===== config.mk =====
export PLATFORM = ihp-sg13g2
export DESIGN_NAME = raw_link_fifo_rd_framer
export DESIGN_NICKNAME = d
export VERILOG_FILES = /design/src/rtl/raw_link_fifo_rd_framer.sv
export SDC_FILE = /design/constraint.sdc
export NUM_CORES = 1
export LEC_CHECK = 0
export ABC_AREA = 0
export BUFFER_PORTS_ARGS = -buffer_cell sg13g2_buf_2
export CAP_MARGIN = 40
export CORE_AREA = 18 18 177 220
export CTS_BUF_LIST = sg13g2_buf_8 sg13g2_buf_16
export DETAILED_ROUTE_END_ITERATION = 6
export DIE_AREA = 0 0 195 238
export PLACE_DENSITY = 0.87
export SYNTH_ARGS = -nofsm -noshare
export SYNTH_HDL_FRONTEND = slang
export SYNTH_SLANG_ARGS = --single-unit
export TNS_END_PERCENT = 50

===== constraint.sdc =====
create_clock -name rd_clk -period 4.88 [get_ports rd_clk]
set_input_delay 0.976 -clock rd_clk [delete_from_list [all_inputs] [get_ports rd_clk]]
set_output_delay 0.976 -clock rd_clk [all_outputs]
set_load 0.05 [all_outputs]

===== src/rtl/raw_link_fifo_rd_framer.sv =====
`default_nettype none
// ============================================================================
// Module   : raw_link_fifo_rd_framer
// Brief    : Pops the 512x44 link FIFO, absorbs RAM read latency in a skid
//            buffer, streams valid/ready words and checks SOP/EOP/tag framing.
// Revision : 1.0 - initial release
// ============================================================================
module raw_link_fifo_rd_framer #(
    parameter int RD_LATENCY = 1,
    parameter int SKID_DEPTH = 4,
    parameter int CNT_W      = 16
) (
    input  logic             rd_clk,
    input  logic             rd_rst_n,
    output logic             fifo_rd_en,
    input  logic             fifo_rd_empty,
    input  logic [43:0]      fifo_rd_data,
    output logic             m_valid,
    input  logic             m_ready,
    output logic [31:0]      m_data,
    output logic [3:0]       m_keep,
    output logic             m_sop,
    output logic             m_eop,
    output logic [5:0]       m_tag,
    output logic             err_orphan,
    output logic             err_sop_dup,
    output logic             err_tag,
    output logic [CNT_W-1:0] frame_cnt,
    output logic [CNT_W-1:0] err_cnt
);

    localparam int c_PTR_W = $clog2(SKID_DEPTH);
    localparam int c_OCC_W = c_PTR_W + 2;
    localparam logic [c_OCC_W-1:0] c_DEPTH = c_OCC_W'(SKID_DEPTH);

    typedef enum logic [0:0] {
        IDLE     = 1'b0,
        IN_FRAME = 1'b1
    } state_t;

    logic                  r_run;
    logic [RD_LATENCY-1:0] r_pipe;
    logic [43:0]           r_mem [SKID_DEPTH];
    logic [c_PTR_W-1:0]    r_wr_ptr;
    logic [c_PTR_W-1:0]    r_rd_ptr;
    logic [c_PTR_W:0]      r_skid_cnt;
    logic [c_OCC_W-1:0]    w_inflight;
    logic [c_OCC_W-1:0]    w_occ;
    logic                  w_push;
    logic                  w_hs;
    logic [43:0]           w_head;

    state_t                r_state;
    state_t                w_state_nxt;
    logic                  w_orphan;
    logic                  w_dup;
    logic                  w_done;
    logic                  w_tag_err;
    logic [5:0]            w_tag_exp;
    logic [5:0]            r_last_tag;
    logic                  r_tag_seen;
    logic [1:0]            w_err_add;
    logic [CNT_W:0]        w_err_sum;
    logic                  r_err_orphan;
    logic                  r_err_sop_dup;
    logic                  r_err_tag;
    logic [CNT_W-1:0]      r_frame_cnt;
    logic [CNT_W-1:0]      r_err_cnt;

    always_comb begin
        w_inflight = '0;
        for (int i = 0; i < RD_LATENCY; i++) begin
            w_inflight = w_inflight + c_OCC_W'(r_pipe[i]);
        end
    end

    // Reads already in flight reserve their skid slot, so the buffer cannot overflow.
    assign w_occ      = c_OCC_W'(r_skid_cnt) + w_inflight;
    assign fifo_rd_en = r_run && !fifo_rd_empty && (w_occ < c_DEPTH);
    assign w_push     = r_pipe[RD_LATENCY-1];
    assign m_valid    = (r_skid_cnt != '0);
    assign w_hs       = m_valid && m_ready;
    assign w_head     = m_valid ? r_mem[r_rd_ptr] : 44'd0;
    assign m_data     = w_head[31:0];
    assign m_keep     = w_head[35:32];
    assign m_sop      = w_head[36];
    assign m_eop      = w_head[37];
    assign m_tag      = w_head[43:38];

    always_ff @(posedge rd_clk or negedge rd_rst_n) begin
        if (!rd_rst_n) begin
            r_run      <= 1'b0;
            r_pipe     <= '0;
            r_wr_ptr   <= '0;
            r_rd_ptr   <= '0;
            r_skid_cnt <= '0;
        end else begin
            r_run  <= 1'b1;
            r_pipe <= (r_pipe << 1) | RD_LATENCY'(fifo_rd_en);
            if (w_push) r_wr_ptr <= r_wr_ptr + c_PTR_W'(1);
            if (w_hs)   r_rd_ptr <= r_rd_ptr + c_PTR_W'(1);
            case ({w_push, w_hs})
                2'b10:   r_skid_cnt <= r_skid_cnt + (c_PTR_W + 1)'(1);
                2'b01:   r_skid_cnt <= r_skid_cnt - (c_PTR_W + 1)'(1);
                default: r_skid_cnt <= r_skid_cnt;
            endcase
        end
    end

    always_ff @(posedge rd_clk) begin
        if (w_push) r_mem[r_wr_ptr] <= fifo_rd_data;
    end

    assign w_tag_exp = r_last_tag + 6'd1;
    assign w_tag_err = w_hs && m_sop && r_tag_seen && (m_tag != w_tag_exp);

    always_comb begin
        w_state_nxt = r_state;
        w_orphan    = 1'b0;
        w_dup       = 1'b0;
        w_done      = 1'b0;
        if (w_hs) begin
            case (r_state)
                IDLE: begin
                    if (m_sop) begin
                        if (m_eop) w_done = 1'b1;
                        else       w_state_nxt = IN_FRAME;
                    end else begin
                        w_orphan = 1'b1;
                    end
                end
                IN_FRAME: begin
                    // A duplicate SOP restarts the frame; it still closes if EOP rides along.
                    if (m_sop) w_dup = 1'b1;
                    if (m_eop) begin
                        w_done      = 1'b1;
                        w_state_nxt = IDLE;
                    end
                end
                default: w_state_nxt = IDLE;
            endcase
        end
    end

    assign w_err_add = {1'b0, w_orphan} + {1'b0, w_dup} + {1'b0, w_tag_err};
    assign w_err_sum = {1'b0, r_err_cnt} + (CNT_W + 1)'(w_err_add);

    always_ff @(posedge rd_clk or negedge rd_rst_n) begin
        if (!rd_rst_n) begin
            r_state       <= IDLE;
            r_last_tag    <= '0;
            r_tag_seen    <= 1'b0;
            r_err_orphan  <= 1'b0;
            r_err_sop_dup <= 1'b0;
            r_err_tag     <= 1'b0;
            r_frame_cnt   <= '0;
            r_err_cnt     <= '0;
        end else begin
            r_state       <= w_state_nxt;
            r_err_orphan  <= w_orphan;
            r_err_sop_dup <= w_dup;
            r_err_tag     <= w_tag_err;
            if (w_hs && m_sop) begin
                r_last_tag <= m_tag;
                r_tag_seen <= 1'b1;
            end
            if (w_done && (r_frame_cnt != '1)) r_frame_cnt <= r_frame_cnt + CNT_W'(1);
            r_err_cnt <= w_err_sum[CNT_W] ? '1 : w_err_sum[CNT_W-1:0];
        end
    end

    assign err_orphan  = r_err_orphan;
    assign err_sop_dup = r_err_sop_dup;
    assign err_tag     = r_err_tag;
    assign frame_cnt   = r_frame_cnt;
    assign err_cnt     = r_err_cnt;

endmodule
`default_nettype wire


===== ihp-sg13g2_excerpts/config.mk =====
# From ihp-sg13g2/config.mk (excerpt)
# The design's config.mk overrides what is set with ?=.
export DONT_USE_CELLS += \
sg13g2_lgcp_1 \
sg13g2_sighold \
sg13g2_slgcp_1 \
sg13g2_dfrbp_2
export CORE_MARGIN ?= 17.5
export PLACE_DENSITY ?= 0.65
export MIN_ROUTING_LAYER    ?= Metal2
export MAX_ROUTING_LAYER    ?= Metal5

===== ihp-sg13g2_excerpts/tech.lef =====
# From ihp-sg13g2/lef/sg13g2_tech.lef (excerpt)
LAYER Metal2
  TYPE ROUTING ;
  DIRECTION VERTICAL ;
  PITCH 0.48 ;
  WIDTH 0.20 ;
END Metal2
LAYER Metal3
  TYPE ROUTING ;
  DIRECTION HORIZONTAL ;
  PITCH 0.42 ;
  WIDTH 0.20 ;
END Metal3
LAYER Metal4
  TYPE ROUTING ;
  DIRECTION VERTICAL ;
  PITCH 0.48 ;
  WIDTH 0.20 ;
END Metal4
LAYER Metal5
  TYPE ROUTING ;
  DIRECTION HORIZONTAL ;
  PITCH 0.42 ;
  WIDTH 0.20 ;
END Metal5
# From ihp-sg13g2/lef/sg13g2_stdcell.lef (excerpt)
SITE CoreSite
  CLASS CORE ;
  SIZE 0.48 BY 3.78 ;
END CoreSite

===== ihp-sg13g2_excerpts/setRC.tcl =====
# From ihp-sg13g2/setRC.tcl (excerpt)
# kohm/um and pF/um, for estimates until the routed wires are extracted.
set_layer_rc -layer Metal2 -resistance 2.53519E-03 -capacitance 1.69121E-04
set_layer_rc -layer Metal3 -resistance 1.54329E-03 -capacitance 1.82832E-04
set_layer_rc -layer Metal4 -resistance 6.31424E-04 -capacitance 1.66454E-04
set_layer_rc -layer Metal5 -resistance 6.84051E-04 -capacitance 8.57431E-05
set_wire_rc -signal -resistance 2.07259E-03 -capacitance 1.73072E-04
set_wire_rc -clock -resistance 2.48603E-03 -capacitance 1.44812E-04

===== ihp-sg13g2_excerpts/cells.lib =====
/* An excerpt, not the whole library; the values are those that the flow read. Cells: for some kinds
   of gate, the type with the most instances after synthesis of run 1. It also covers part of the
   worst setup path after layout of run 1. Delay tables are given for some arcs of that path, cut to
   the rows and columns near its slews and loads. Of an arc's conditions, only those that set its
   delay on the path are kept. Everything else is left out. */
/* ihp-sg13g2/lib/sg13g2_stdcell_typ_1p20V_25C.lib */
library (sg13g2_stdcell_typ_1p20V_25C) {
  delay_model : table_lookup;
  capacitive_load_unit (1,pf);
  leakage_power_unit : "1pW";
  time_unit : "1ns";
  voltage_unit : "1V";
  nom_temperature : 25;
  nom_voltage : 1.2;
  operating_conditions (sg13g2_stdcell_typ_1p20V_25C) {
    process : 1;
    temperature : 25;
    voltage : 1.2;
  }
  lu_table_template (TIMING_DELAY_7x7ds1) {
    variable_1 : input_net_transition;
    variable_2 : total_output_net_capacitance;
  }
  cell (sg13g2_and2_1) {
    area : 9.072;
    cell_leakage_power : 137.61;
    pin (X) {
      direction : "output";
      function : "(A*B)";
      max_capacitance : 0.3;
      timing () {
        related_pin : "B";
        timing_sense : positive_unate;
        timing_type : combinational;
        cell_fall (TIMING_DELAY_7x7ds1) {
          index_1 ("0.0186, 0.0966");
          index_2 ("0.001, 0.0234, 0.039");
          values ( \
            "0.0614448, 0.117965, 0.153018", \
            "0.0973659, 0.155017, 0.190214" \
          );
        }
      }
    }
    pin (A) {
      direction : "input";
      capacitance : 0.00254256;
    }
    pin (B) {
      direction : "input";
      capacitance : 0.00253612;
    }
  }
  cell (sg13g2_buf_1) {
    area : 7.2576;
    cell_leakage_power : 110.317;
    pin (X) {
      direction : "output";
      function : "A";
      max_capacitance : 0.3;
      timing () {
        related_pin : "A";
        timing_sense : positive_unate;
        timing_type : combinational;
        cell_rise (TIMING_DELAY_7x7ds1) {
          index_1 ("0.0966, 0.174, 0.3294, 0.6408");
          index_2 ("0.039, 0.0648, 0.108, 0.18");
          values ( \
            "0.192875, 0.26469, 0.385024, 0.585176", \
            "0.214343, 0.286279, 0.406452, 0.606907", \
            "0.246186, 0.317797, 0.437829, 0.63809", \
            "0.292117, 0.363637, 0.483223, 0.683356" \
          );
        }
      }
    }
    pin (A) {
      direction : "input";
      capacitance : 0.00226339;
    }
  }
  cell (sg13g2_dfrbpq_1) {
    area : 48.9888;
    cell_leakage_power : 510.516;
    pin (Q) {
      direction : "output";
      function : "IQ";
      max_capacitance : 0.3;
      timing () {
        related_pin : "CLK";
        timing_sense : non_unate;
        timing_type : rising_edge;
        cell_rise (TIMING_DELAY_7x7ds1) {
          index_1 ("0.0186, 0.0966");
          index_2 ("0.0648, 0.108, 0.18");
          values ( \
            "0.336742, 0.456284, 0.655461", \
            "0.374646, 0.494267, 0.693571" \
          );
        }
      }
    }
    pin (CLK) {
      direction : "input";
      capacitance : 0.00276968;
    }
    pin (D) {
      direction : "input";
      capacitance : 0.00141962;
    }
    pin (RESET_B) {
      direction : "input";
      capacitance : 0.00508666;
    }
    ff (IQ,IQN) {
      clear : "RESET_B'";
      clocked_on : "CLK";
      next_state : "D";
    }
  }
  cell (sg13g2_mux2_1) {
    area : 18.144;
    cell_leakage_power : 246.339;
    pin (X) {
      direction : "output";
      function : "(!S*A0)+(S*A1)";
      max_capacitance : 0.3;
    }
    pin (A0) {
      direction : "input";
      capacitance : 0.00278055;
    }
    pin (A1) {
      direction : "input";
      capacitance : 0.00288461;
    }
    pin (S) {
      direction : "input";
      capacitance : 0.00505031;
    }
  }
  cell (sg13g2_mux4_1) {
    area : 38.1024;
    pin (X) {
      direction : "output";
      function : "(A0*(!S0*!S1))+(A1*(S0*!S1))+(A2*(!S0*S1))+(A3*(S0*S1))";
      max_capacitance : 0.3;
      timing () {
        related_pin : "S0";
        timing_sense : negative_unate;
        timing_type : combinational;
        when : "(A2 * !A3 * S1)";
        cell_fall (TIMING_DELAY_7x7ds1) {
          index_1 ("0.174, 0.3294, 0.6408");
          index_2 ("0.001, 0.0234");
          values ( \
            "0.259685, 0.3404", \
            "0.296848, 0.377372", \
            "0.352369, 0.433161" \
          );
        }
      }
    }
    pin (A0) {
      direction : "input";
      capacitance : 0.0027824;
    }
    pin (A1) {
      direction : "input";
      capacitance : 0.00275974;
    }
    pin (A2) {
      direction : "input";
      capacitance : 0.00278105;
    }
    pin (A3) {
      direction : "input";
      capacitance : 0.00284281;
    }
    pin (S0) {
      direction : "input";
      capacitance : 0.00824878;
    }
    pin (S1) {
      direction : "input";
      capacitance : 0.00501805;
    }
  }
}

Use of the excerpt's cells after synthesis of run 1

Cells by type:

| cell             | count | area (µm²) |
|---|---|---|
| dfrbpq_1         | 228   | 11169.4 |
| mux2_1           | 186   | 3374.8 |
| and2_1           | 55    | 499.0 |
| mux4_1           | 44    | 1676.5 |
| buf_1            | 39    | 283.0 |
| other types (29) | 221   | 2336.9 |
| all cells        | 773   | 19339.7 |

Worst setup path after layout of run 1, arc by arc

With extracted wires. A load is pins plus wire; the timer also models wire resistance, so a delay can differ from the table's value at that load.

Path type: register -> output
Launch clock arrival: 0.2824 ns

Arc by arc:

| cell     | pins     | edges        | input wire delay (ns) | slew at the input (ns) | load capacitance (pF) | cell delay (ns) |
|---|---|---|---|---|---|---|
| dfrbpq_1 | CLK to Q | rise to rise | 0.0000                | 0.0246                 | 0.0853                | 0.3950 |
| buf_1    | A to X   | rise to rise | 0.0001                | 0.3478                 | 0.0708                | 0.3362 |
| buf_1    | A to X   | rise to rise | 0.0023                | 0.2921                 | 0.0999                | 0.4064 |
| mux4_1   | S0 to X  | rise to fall | 0.0030                | 0.4090                 | 0.0082                | 0.3370 |
| and2_1   | B to X   | fall to fall | 0.0001                | 0.0600                 | 0.0041                | 0.0884 |
| buf_2    | A to X   | fall to fall | 0.0000                | 0.0256                 | 0.0535                | 0.1329 |

Data arrival time: 1.9848 ns
Required time: 3.9040 ns
Path slack: 1.9192 ns

==> reports/qor.json, run 1 <==
{
  "hold_path_class": {"value": "flop to flop"},
  "power.static_leakage": {"value": 0.721, "unit": "uW"},
  "htree_num_levels": {"value": 3},
  "layout-drive-gt1-share": {"value": 0.156},
  "seq_power_share": {"value": 0.476},
  "path_cells": {"value": "buf_1 > buf_1 > mux4_1 > and2_1 > buf_2"},
  "cts.hold.buffers_added": {"value": 0},
  "num_rows": {"value": 53},
  "place_area": {"value": 21600, "unit": "sq um"},
  "initial_utilization": {"value": 0.609},
  "post-synth-top-area-cell": {"value": "sg13g2_dfrbpq_1"},
  "p_sw": {"value": 2390, "unit": "uW"},
  "clock-sinks": {"value": 228},
  "critical_path_cell_count": {"value": 5},
  "power_report.internal_total": {"value": 6120, "unit": "uW"},
  "drt_iter0_drc": {"value": 323},
  "tritoncts.num_buffers": {"value": 38},
  "wirelength": {"value": 33000, "unit": "microns"},
  "synth_warnings": {"value": 1},
  "power.combinational.fraction": {"value": 0.332},
  "port_buffers": {"value": 128},
  "dpl_worst_slack": {"value": 2180, "unit": "ps"},
  "power.share.switching": {"value": 0.281},
  "synth-main-ff-cell": {"value": "sg13g2_dfrbpq_1"},
  "n_tap_cell": {"value": 0},
  "critPathMostFrequentCell": {"value": "sg13g2_buf_1"},
  "nNetsFinal": {"value": 1170},
  "core_area": {"value": 31700, "unit": "sq um"},
  "globalRouteTotalUtil": {"value": 0.0935},
  "routabilityCongestion": {"value": 0.525},
  "final_cell_count_no_fill": {"value": 1124},
  "cts_root_buffer": {"value": "sg13g2_buf_8"},
  "worstPathArrival": {"value": 1980, "unit": "ps"},
  "grt-ovfl-total": {"value": 0},
  "min_period_over_period": {"value": 0.607},
  "crit_path_max_incr_delay": {"value": 410, "unit": "ps"},
  "outcome": {"value": "completed"},
  "grt_pass1_vias": {"value": 7158},
  "timing.reg2reg.worst_path_depth": {"value": 9},
  "timing.max_slew.rel_slack": {"value": 0.757},
  "drt_pass1_iterations": {"value": 4},
  "fin_setup_tns": {"value": 0, "unit": "ps"},
  "flow.area_growth_from_synthesis": {"value": 20.5, "unit": "%"},
  "setup_slack": {"value": 1920, "unit": "ps"},
  "grt_setup_unrepaired": {"value": "false"},
  "drc_viols": {"value": 0},
  "finalInstanceArea": {"value": 23300, "unit": "sq um"},
  "route.detailed.wl_per_inst": {"value": 29.3, "unit": "microns"},
  "ant_nets": {"value": 0},
  "postCtsSetupBuffers": {"value": 0},
  "timing.final.crit_period": {"value": 2960, "unit": "ps"},
  "critical_path.max_fanout": {"value": 8},
  "worstPathRequired": {"value": 3900, "unit": "ps"},
  "post-dp-hpwl": {"value": 24700, "unit": "microns"},
  "clkTransAtPathRegs": {"value": 20, "unit": "ps"},
  "fmax": {"value": 338, "unit": "MHz"},
  "path_delay_family": {"value": "buffers and inverters"},
  "floorplan.die.width": {"value": 195, "unit": "microns"},
  "worst_hold_path_stage_count": {"value": 2},
  "cts_tree": {"value": "done"},
  "dp.cells": {"value": 1082},
  "synthesis.area_per_instance": {"value": 25.0, "unit": "sq um"},
  "netlist_area": {"value": 19300, "unit": "sq um"},
  "vdd_drop_max": {"value": 4.68, "unit": "mV"},
  "register_area_share_after_synthesis": {"value": 0.578},
  "grt_first_pass_wirelength": {"value": 51000, "unit": "microns"},
  "max_slew_violation_count": {"value": 0},
  "hold_viol": {"value": 0},
  "timing.critical_path.slowest_stage_cell": {"value": "sg13g2_buf_1"},
  "crit_type": {"value": "flop to output pin"},
  "fin_worst_skew": {"value": 5.18, "unit": "ps"},
  "routed-via-count": {"value": 6629},
  "syn_inst": {"value": 773},
  "fp.dieH": {"value": 238, "unit": "microns"},
  "fanout_violations": {"value": 0},
  "layout_common_cells": {"value": "228 x sg13g2_dfrbpq_1, 186 x sg13g2_mux2_1, 177 x sg13g2_tiehi"},
  "top_level_ports": {"value": 129},
  "largest_net_degree_at_the_start_of_global_routing": {"value": 9},
  "insertion_delay_to_the_later_sink_of_the_worst_skew_pair": {"value": 290, "unit": "ps"},
  "synth_top_cell_area_share": {"value": 0.578},
  "leading_post_synthesis_cells_by_cell_area": {"value": "sg13g2_dfrbpq_1 58%, sg13g2_mux2_1 17%, sg13g2_mux4_1 8.7%"},
  "timing.final.setup_violations": {"value": 0},
  "critical_path_buf_inv_count": {"value": 3},
  "power_frac_clock": {"value": 0.192},
  "floorplan.die_area": {"value": 46400, "unit": "sq um"},
  "via_per_inst": {"value": 5.90},
  "worstMarginPinSlew": {"value": 610, "unit": "ps"},
  "final_common_cell": {"value": "sg13g2_dfrbpq_1"},
  "antenna_found_initial": {"value": 0},
  "yosys_register_bits": {"value": 228},
  "clockBufferDepth": {"value": 3},
  "postCtsResizedCells": {"value": 0},
  "synth_cell_type_count": {"value": 34},
  "start_kind": {"value": "flop"},
  "endpoint_kind": {"value": "output pin"},
  "antenna_cells": {"value": 0},
  "power_per_cell_area": {"value": 365, "unit": "nW/um^2"},
  "max_capacitance_violation_total": {"value": 0}
}
-- worst paths after layout --
kind | start | end | slack (ps)
hold reg to reg | r_run | r_pipe | 290
setup / recovery | r_rd_ptr[0] | m_keep[2] | 1920
setup reg to reg | r_rd_ptr[0] | err_cnt[4] | 2350
min in group asynchronous | rd_rst_n | frame_cnt[10] | 900
hold / removal | r_run | r_pipe | 290
max in group asynchronous | rd_rst_n | err_cnt[13] | 3090
-- per-stage QoR --
stage               total power (uW)  hold WS, ps   util
floorplan                       6200          278      -
global placement                6810          277  0.682
detailed placement              6890          265  0.682
CTS                             8550          290  0.735
global route                    8850          303  0.735
finish                          8510          287  0.735
-- cells by family after synthesis --
logic type	Yosys count	synth area share
XOR/XNOR	27	0.0203
multiplexers	230	0.261
AO/OA/AOI/OAI	45	0.0242
AND/OR/NAND/NOR	169	0.0814
other	1	0.000375
flip-flops	228	0.578
buffers and inverters	73	0.0350
-- power by group through the flow --
stage	Combinational, uW	Clock (uW)	Sequential [uW]
6_report	2830	1630	4050
5_1_grt	3020	1710	4120
3_3_place_gp	2770	0	4040
4_1_cts	2850	1640	4060
3_5_place_dp	2820	0	4070
2_1_floorplan	2220	0	3980
-- tightest hold or removal path, cell delays in order, from the launching register on --
cell and delay (ps):
sg13g2_dfrbpq_1 160, sg13g2_inv_1 30, sg13g2_nor4_1 50
-- cell type report --
type	count	area [sq um]
Inverter	18	99.8
Multi-Input combinational cell	471	7490
Clock inverter	1	10.9
Sequential cell	228	11200
Fill cell	1216	8420
Clock buffer	41	1660
Timing Repair Buffer	188	1600
Tie cell	177	1280
-- cell usage after synthesis (2+ instances only) --
cell type / instances
sg13g2_a21o_1: 9
sg13g2_a21oi_1: 10
sg13g2_a221oi_1: 4
sg13g2_and2_1: 55
sg13g2_and3_1: 3
sg13g2_and4_1: 5
sg13g2_buf_1: 39
sg13g2_buf_2: 6
sg13g2_buf_4: 2
sg13g2_buf_8: 7
sg13g2_dfrbpq_1: 228
sg13g2_inv_1: 17
sg13g2_mux2_1: 186
sg13g2_mux4_1: 44
sg13g2_nand2_1: 26
sg13g2_nand2b_1: 4
sg13g2_nand3_1: 16
sg13g2_nand3b_1: 5
sg13g2_nand4_1: 12
sg13g2_nor2_1: 19
sg13g2_nor2b_1: 2
sg13g2_nor3_1: 7
sg13g2_nor3_2: 2
sg13g2_nor4_1: 2
sg13g2_o21ai_1: 21
sg13g2_or2_1: 3
sg13g2_or3_1: 7
sg13g2_xnor2_1: 21
sg13g2_xor2_1: 6
-- per-layer routing --
| metal | wire [microns] | track usage |
|---|---|---|
| Metal3 | 13900 | 0.139 |
| Metal2 | 18500 | 0.247 |
| Metal4 | 587 | 0 |
| Metal5 | 0 | 0 |
-- state kept, by name, summed over array words and instances, names as in the netlist --
register     cells
err_tag          1
r_state          1
frame_cnt       16
r_skid_cnt       3
r_last_tag       6
r_wr_ptr         2
err_orphan       1
r_rd_ptr         2
r_run            1
err_cnt         16
r_mem          176
err_sop_dup      1
r_pipe           1
r_tag_seen       1
No activity file was read; power rests on OpenSTA's default activity.
==> run 2: changes to the inputs <==
CORE_AREA = 18 18 192 238   (was 18 18 177 220)
DIE_AREA = 0 0 210 256   (was 0 0 195 238)
PLACE_DENSITY = 0.78   (was 0.87)
clock period = 2.6 ns   (was 4.88 ns; I/O delays follow)
==> reports/qor.json, run 2 (synthesized netlist as in run 1, its figures left out) <==
{
  "crit-reg2reg-launch": {"value": "r_rd_ptr[0]"},
  "tritoncts.num_buffers": {"value": 38},
  "core_area": {"value": 37400, "unit": "sq um"},
  "floorplan.die_area": {"value": 53800, "unit": "sq um"},
  "fanout_violations": {"value": 0},
  "post-dp-hpwl": {"value": 24400, "unit": "microns"},
  "fin_worst_skew": {"value": 5.55, "unit": "ps"},
  "finalInstanceArea": {"value": 23400, "unit": "sq um"},
  "final_common_cell": {"value": "sg13g2_dfrbpq_1"},
  "endpoint_kind": {"value": "output pin"},
  "routed-via-count": {"value": 6538},
  "grt_setup_unrepaired": {"value": "false"},
  "worst_hold_startpoint": {"value": "r_run"},
  "n_tap_cell": {"value": 0},
  "vdd_drop_max": {"value": 7.21, "unit": "mV"},
  "routabilityCongestion": {"value": 0.539},
  "largest_reg_flops": {"value": 176},
  "fp.dieH": {"value": 256, "unit": "microns"},
  "setup_slack": {"value": 168, "unit": "ps"},
  "cts_root_buffer": {"value": "sg13g2_buf_8"},
  "insertion_delay_to_the_later_sink_of_the_worst_skew_pair": {"value": 290, "unit": "ps"},
  "initial_utilization": {"value": 0.517},
  "grt_pass1_vias": {"value": 7148},
  "layout-drive-gt1-share": {"value": 0.163},
  "timing.critical_path.slowest_stage_cell": {"value": "sg13g2_buf_1"},
  "path_cells": {"value": "buf_2 > buf_1 > buf_1 > mux4_1 > and2_1 > buf_2"},
  "clkTransAtPathRegs": {"value": 20, "unit": "ps"},
  "nNetsFinal": {"value": 1174},
  "antenna_cells": {"value": 0},
  "timing.final.setup_violations": {"value": 0},
  "drt_pass1_iterations": {"value": 4},
  "hold_viol": {"value": 0},
  "ant_nets": {"value": 0},
  "hold_path_class": {"value": "flop to flop"},
  "launching_instance_or_port_of_the_critical_path": {"value": "r_rd_ptr[0]"},
  "place_area": {"value": 21700, "unit": "sq um"},
  "num_rows": {"value": 57},
  "cts_tree": {"value": "done"},
  "power.static_leakage": {"value": 1.05, "unit": "uW"},
  "flow.area_growth_from_synthesis": {"value": 20.8, "unit": "%"},
  "layout_common_cells": {"value": "228 x sg13g2_dfrbpq_1, 186 x sg13g2_mux2_1, 177 x sg13g2_tiehi"},
  "min_period_over_period": {"value": 0.936},
  "worstPathArrival": {"value": 1910, "unit": "ps"},
  "finalCoreUtilization": {"value": 0.624},
  "port_buffers": {"value": 128},
  "worstMarginPinSlew": {"value": 499, "unit": "ps"},
  "max_capacitance_violation_total": {"value": 0},
  "grt_first_pass_wirelength": {"value": 50900, "unit": "microns"},
  "start_kind": {"value": "flop"},
  "postCtsResizedCells": {"value": 0},
  "fmax": {"value": 411, "unit": "MHz"},
  "cts.hold.buffers_added": {"value": 0},
  "globalRouteTotalUtil": {"value": 0.0807},
  "grt-ovfl-total": {"value": 0},
  "largest_net_degree_at_the_start_of_global_routing": {"value": 9},
  "crit_type": {"value": "flop to output pin"},
  "drt_iter0_drc": {"value": 252},
  "fin_setup_tns": {"value": 0, "unit": "ps"},
  "critical_path.max_fanout": {"value": 8},
  "worstPathRequired": {"value": 2080, "unit": "ps"},
  "timing.reg2reg.worst_path_depth": {"value": 10},
  "hold_slack": {"value": 288, "unit": "ps"},
  "dpl_worst_slack": {"value": 435, "unit": "ps"},
  "timing.final.crit_period": {"value": 2430, "unit": "ps"},
  "top_register": {"value": "r_mem"},
  "via_per_inst": {"value": 5.80},
  "worst_hold_path_stage_count": {"value": 2},
  "clock-sinks": {"value": 228},
  "wirelength": {"value": 32300, "unit": "microns"},
  "timing.max_slew.rel_slack": {"value": 0.801},
  "antenna_found_initial": {"value": 0},
  "clockBufferDepth": {"value": 3},
  "route.detailed.wl_per_inst": {"value": 28.6, "unit": "microns"},
  "power_per_cell_area": {"value": 682, "unit": "nW/um^2"},
  "htree_num_levels": {"value": 3},
  "max_slew_violation_count": {"value": 0},
  "postCtsSetupBuffers": {"value": 0},
  "crit_path_max_incr_delay": {"value": 390, "unit": "ps"},
  "outcome": {"value": "completed"},
  "top_level_ports": {"value": 129},
  "floorplan.die.width": {"value": 210, "unit": "microns"},
  "filler_cell_count": {"value": 1744},
  "drc_viols": {"value": 0}
}
==> run 2: stage by stage <==
stage	total power (uW)	std cells
after global routing	16600	1128
after detailed placement	13000	1086
after global placement	12800	1086
final	15900	1128
after CTS	16100	1128
after floorplan	11600	949
==> run 2: metal layers <==
layer / vias to the layer above / track usage / routed length (microns)
Metal5: - / 0 / 0
Metal4: 0 / 0 / 360
Metal3: 69 / 0.127 / 14300
Metal2: 2925 / 0.205 / 17700
Metal1: 3544 / - / -
==> run 2: area by class of cell <==
cell class | count | area (sq um) | share of cell area
Inverter | 18 | 99.8 | 0.00427
Multi-Input combinational cell | 471 | 7490 | 0.320
Tie cell | 177 | 1280 | 0.0550
Sequential cell | 228 | 11200 | 0.478
Clock buffer | 41 | 1660 | 0.0712
Timing Repair Buffer | 192 | 1650 | 0.0707
Clock inverter | 1 | 10.9 | 0.000466
==> run 2: final timing paths <==
path	slack [ps]	endpoint
worst min register to register	290	r_pipe
worst max-delay path	170	m_data[10]
worst max register to register	420	err_cnt[7]
worst min-delay path	290	r_pipe
max in group asynchronous	1450	r_last_tag[1]
min in group asynchronous	460	frame_cnt[14]
==> run 2: worst max-delay path: cells and delay by family, from the launching register on <==
kind | cells | cell delay, ps
buf+inv | 4 | 970
flops | 1 | 210
mux | 1 | 350
simple gates | 1 | 90
==> run 2: where the power goes <==
part	switching [uW]	total, uW	internal (uW)
Clock	1020	3060	2040
Sequential	640	7540	6900
Combinational	2770	5320	2550
==> run 3: changes to the inputs <==
--- a/config.mk
+++ b/config.mk
@@ -13,5 +13,5 @@
 export DETAILED_ROUTE_END_ITERATION = 6
 export DIE_AREA = 0 0 210 256
-export PLACE_DENSITY = 0.78
+export PLACE_DENSITY_LB_ADDON = 0.3
 export SYNTH_ARGS = -nofsm -noshare
 export SYNTH_HDL_FRONTEND = slang
==> constraint.sdc (replaced) <==
create_clock -name rd_clk -period 2.6 [get_ports rd_clk]
set_input_delay 0.52 -clock rd_clk [delete_from_list [all_inputs] [get_ports rd_clk]]
set_output_delay 0.52 -clock rd_clk [all_outputs]
set_load 0.02 [all_outputs]
==> reports/qor.json, run 3 (synthesized netlist as in run 1, its figures left out) <==
{
  "outcome": {"value": "completed"},
  "register_area": {"value": 11200, "unit": "sq um"},
  "hold_path_class": {"value": "flop to flop"},
  "start_kind": {"value": "flop"},
  "fanout_violations": {"value": 0},
  "metal3WireLength": {"value": 14300, "unit": "microns"},
  "timing.final.setup_violations": {"value": 0},
  "dpl_worst_slack": {"value": 368, "unit": "ps"},
  "drc_viols": {"value": 0},
  "setup_slack": {"value": 176, "unit": "ps"},
  "drt_iter0_drc": {"value": 243},
  "final_common_cell": {"value": "sg13g2_dfrbpq_1"},
  "grt-ovfl-total": {"value": 0},
  "num_rows": {"value": 57},
  "largest_reg_flops": {"value": 176},
  "fin_worst_skew": {"value": 6.42, "unit": "ps"},
  "timing.max_slew.rel_slack": {"value": 0.685},
  "insertion_delay_to_the_later_sink_of_the_worst_skew_pair": {"value": 290, "unit": "ps"},
  "ant_nets": {"value": 0},
  "cts.hold.buffers_added": {"value": 0},
  "power_per_cell_area": {"value": 646, "unit": "nW/um^2"},
  "power.static_leakage": {"value": 1.06, "unit": "uW"},
  "drt_pass1_iterations": {"value": 4},
  "wirelength_metal2": {"value": 17700, "unit": "microns"},
  "routabilityCongestion": {"value": 0.520},
  "p_total": {"value": 15100, "unit": "uW"},
  "endpoint_kind": {"value": "output pin"},
  "cts_tree": {"value": "done"},
  "core_area": {"value": 37400, "unit": "sq um"},
  "critPathMostFrequentCell": {"value": "sg13g2_buf_1"},
  "fmax": {"value": 413, "unit": "MHz"},
  "antenna_cells": {"value": 0},
  "routed-via-count": {"value": 6490},
  "timing.final.crit_period": {"value": 2420, "unit": "ps"},
  "initial_utilization": {"value": 0.517},
  "grt_setup_unrepaired": {"value": "false"},
  "clock-sinks": {"value": 228},
  "post-dp-hpwl": {"value": 24600, "unit": "microns"},
  "wirelength": {"value": 32300, "unit": "microns"},
  "worstPathRequired": {"value": 2080, "unit": "ps"},
  "grt_first_pass_wirelength": {"value": 50400, "unit": "microns"},
  "n_tap_cell": {"value": 0},
  "filler_cell_count": {"value": 1724},
  "max_capacitance_violation_total": {"value": 0},
  "multi_input_area": {"value": 7490, "unit": "sq um"},
  "grt_pass1_vias": {"value": 7118},
  "top_level_ports": {"value": 129},
  "hold_slack": {"value": 291, "unit": "ps"},
  "via_per_inst": {"value": 5.73},
  "htree_num_levels": {"value": 3},
  "fp.dieH": {"value": 256, "unit": "microns"},
  "port_buffers": {"value": 128},
  "cts_root_buffer": {"value": "sg13g2_buf_8"},
  "floorplan.die_area": {"value": 53800, "unit": "sq um"},
  "critical_path.max_fanout": {"value": 8},
  "postCtsSetupBuffers": {"value": 0},
  "globalRouteTotalUtil": {"value": 0.0801},
  "flow.area_growth_from_synthesis": {"value": 20.9, "unit": "%"},
  "floorplan.die.width": {"value": 210, "unit": "microns"},
  "clockBufferDepth": {"value": 3},
  "worstPathArrival": {"value": 1900, "unit": "ps"},
  "hold_viol": {"value": 0},
  "largest_net_degree_at_the_start_of_global_routing": {"value": 9},
  "max_slew_violation_count": {"value": 0},
  "layout_common_cells": {"value": "228 x sg13g2_dfrbpq_1, 186 x sg13g2_mux2_1, 177 x sg13g2_tiehi"},
  "vdd_drop_max": {"value": 5.23, "unit": "mV"},
  "antenna_found_initial": {"value": 0},
  "crit_path_max_incr_delay": {"value": 410, "unit": "ps"},
  "top_register": {"value": "r_mem"},
  "fin_setup_tns": {"value": 0, "unit": "ps"},
  "metal4_length": {"value": 333, "unit": "microns"},
  "worstMarginPinSlew": {"value": 789, "unit": "ps"},
  "path_cells": {"value": "buf_1 > buf_1 > mux4_1 > and2_1 > buf_2"},
  "tritoncts.num_buffers": {"value": 38},
  "finalCoreUtilization": {"value": 0.625},
  "route.detailed.wl_per_inst": {"value": 28.6, "unit": "microns"},
  "postCtsResizedCells": {"value": 0},
  "timing.critical_path.slowest_stage_cell": {"value": "sg13g2_buf_1"},
  "clkTransAtPathRegs": {"value": 20, "unit": "ps"},
  "layout-drive-gt1-share": {"value": 0.163},
  "min_period_over_period": {"value": 0.932},
  "crit_type": {"value": "flop to output pin"},
  "nNetsFinal": {"value": 1178}
}
[run 3: changes by cell type in the layout (fill, tap and decap cells not counted)]
cell / before / now
sg13g2_buf_4: 2 / 0
sg13g2_buf_2: 135 / 138
sg13g2_buf_1: 55 / 58
[run 3: area by class of cell]
| type | count | area share |
|---|---|---|
| flip-flops and latches | 228 | 0.478 |
| multi-input cells | 471 | 0.320 |
| repair buffers | 196 | 0.0715 |
| clock buffers | 41 | 0.0711 |
| tie cells | 177 | 0.0549 |
| inverters | 18 | 0.00427 |
| clock inverters | 1 | 0.000465 |
[run 3: routing by layer]
layer / up-vias / share of wire / GRT usage
Metal1: 3544 / - / -
Metal2: 2887 / 0.55 / 0.205
Metal3: 57 / 0.44 / 0.124
Metal4: 2 / 0.010 / 0.000248
Metal5: - / 0.00019 / 0
[run 3: final timing paths]
check	from	to	slack [ps]	cells after the start
setup / recovery	r_rd_ptr[0]	m_data[1]	180	5
hold reg to reg	frame_cnt[13]	frame_cnt[13]	290	1
max in group asynchronous	rd_rst_n	frame_cnt[13]	1610	3
hold / removal	frame_cnt[13]	frame_cnt[13]	290	1
setup reg to reg	r_rd_ptr[0]	err_cnt[12]	340	9
min in group asynchronous	rd_rst_n	err_cnt[6]	480	1
[run 3: where the power goes]
part / switching (uW) / internal [uW] / total, uW
sequential: 666 / 6900 / 7570
clock: 1020 / 2040 / 3060
combinational: 1950 / 2530 / 4480
total: 3640 / 11500 / 15100
[run 3: critical path: cells and delay by family, from the launching register on]
family / cells / cell delay, ps
DFF: 1 / 350
muxes: 1 / 330
buffers and inverters: 3 / 840
and+or+nand+nor: 1 / 90
[run 3: through the flow]
stage	cells	cell area, sq um
detailed placement	1090	21700
global route	1132	23400
global placement	1090	21700
finish	1132	23400
floorplan	949	20600
CTS	1132	23400
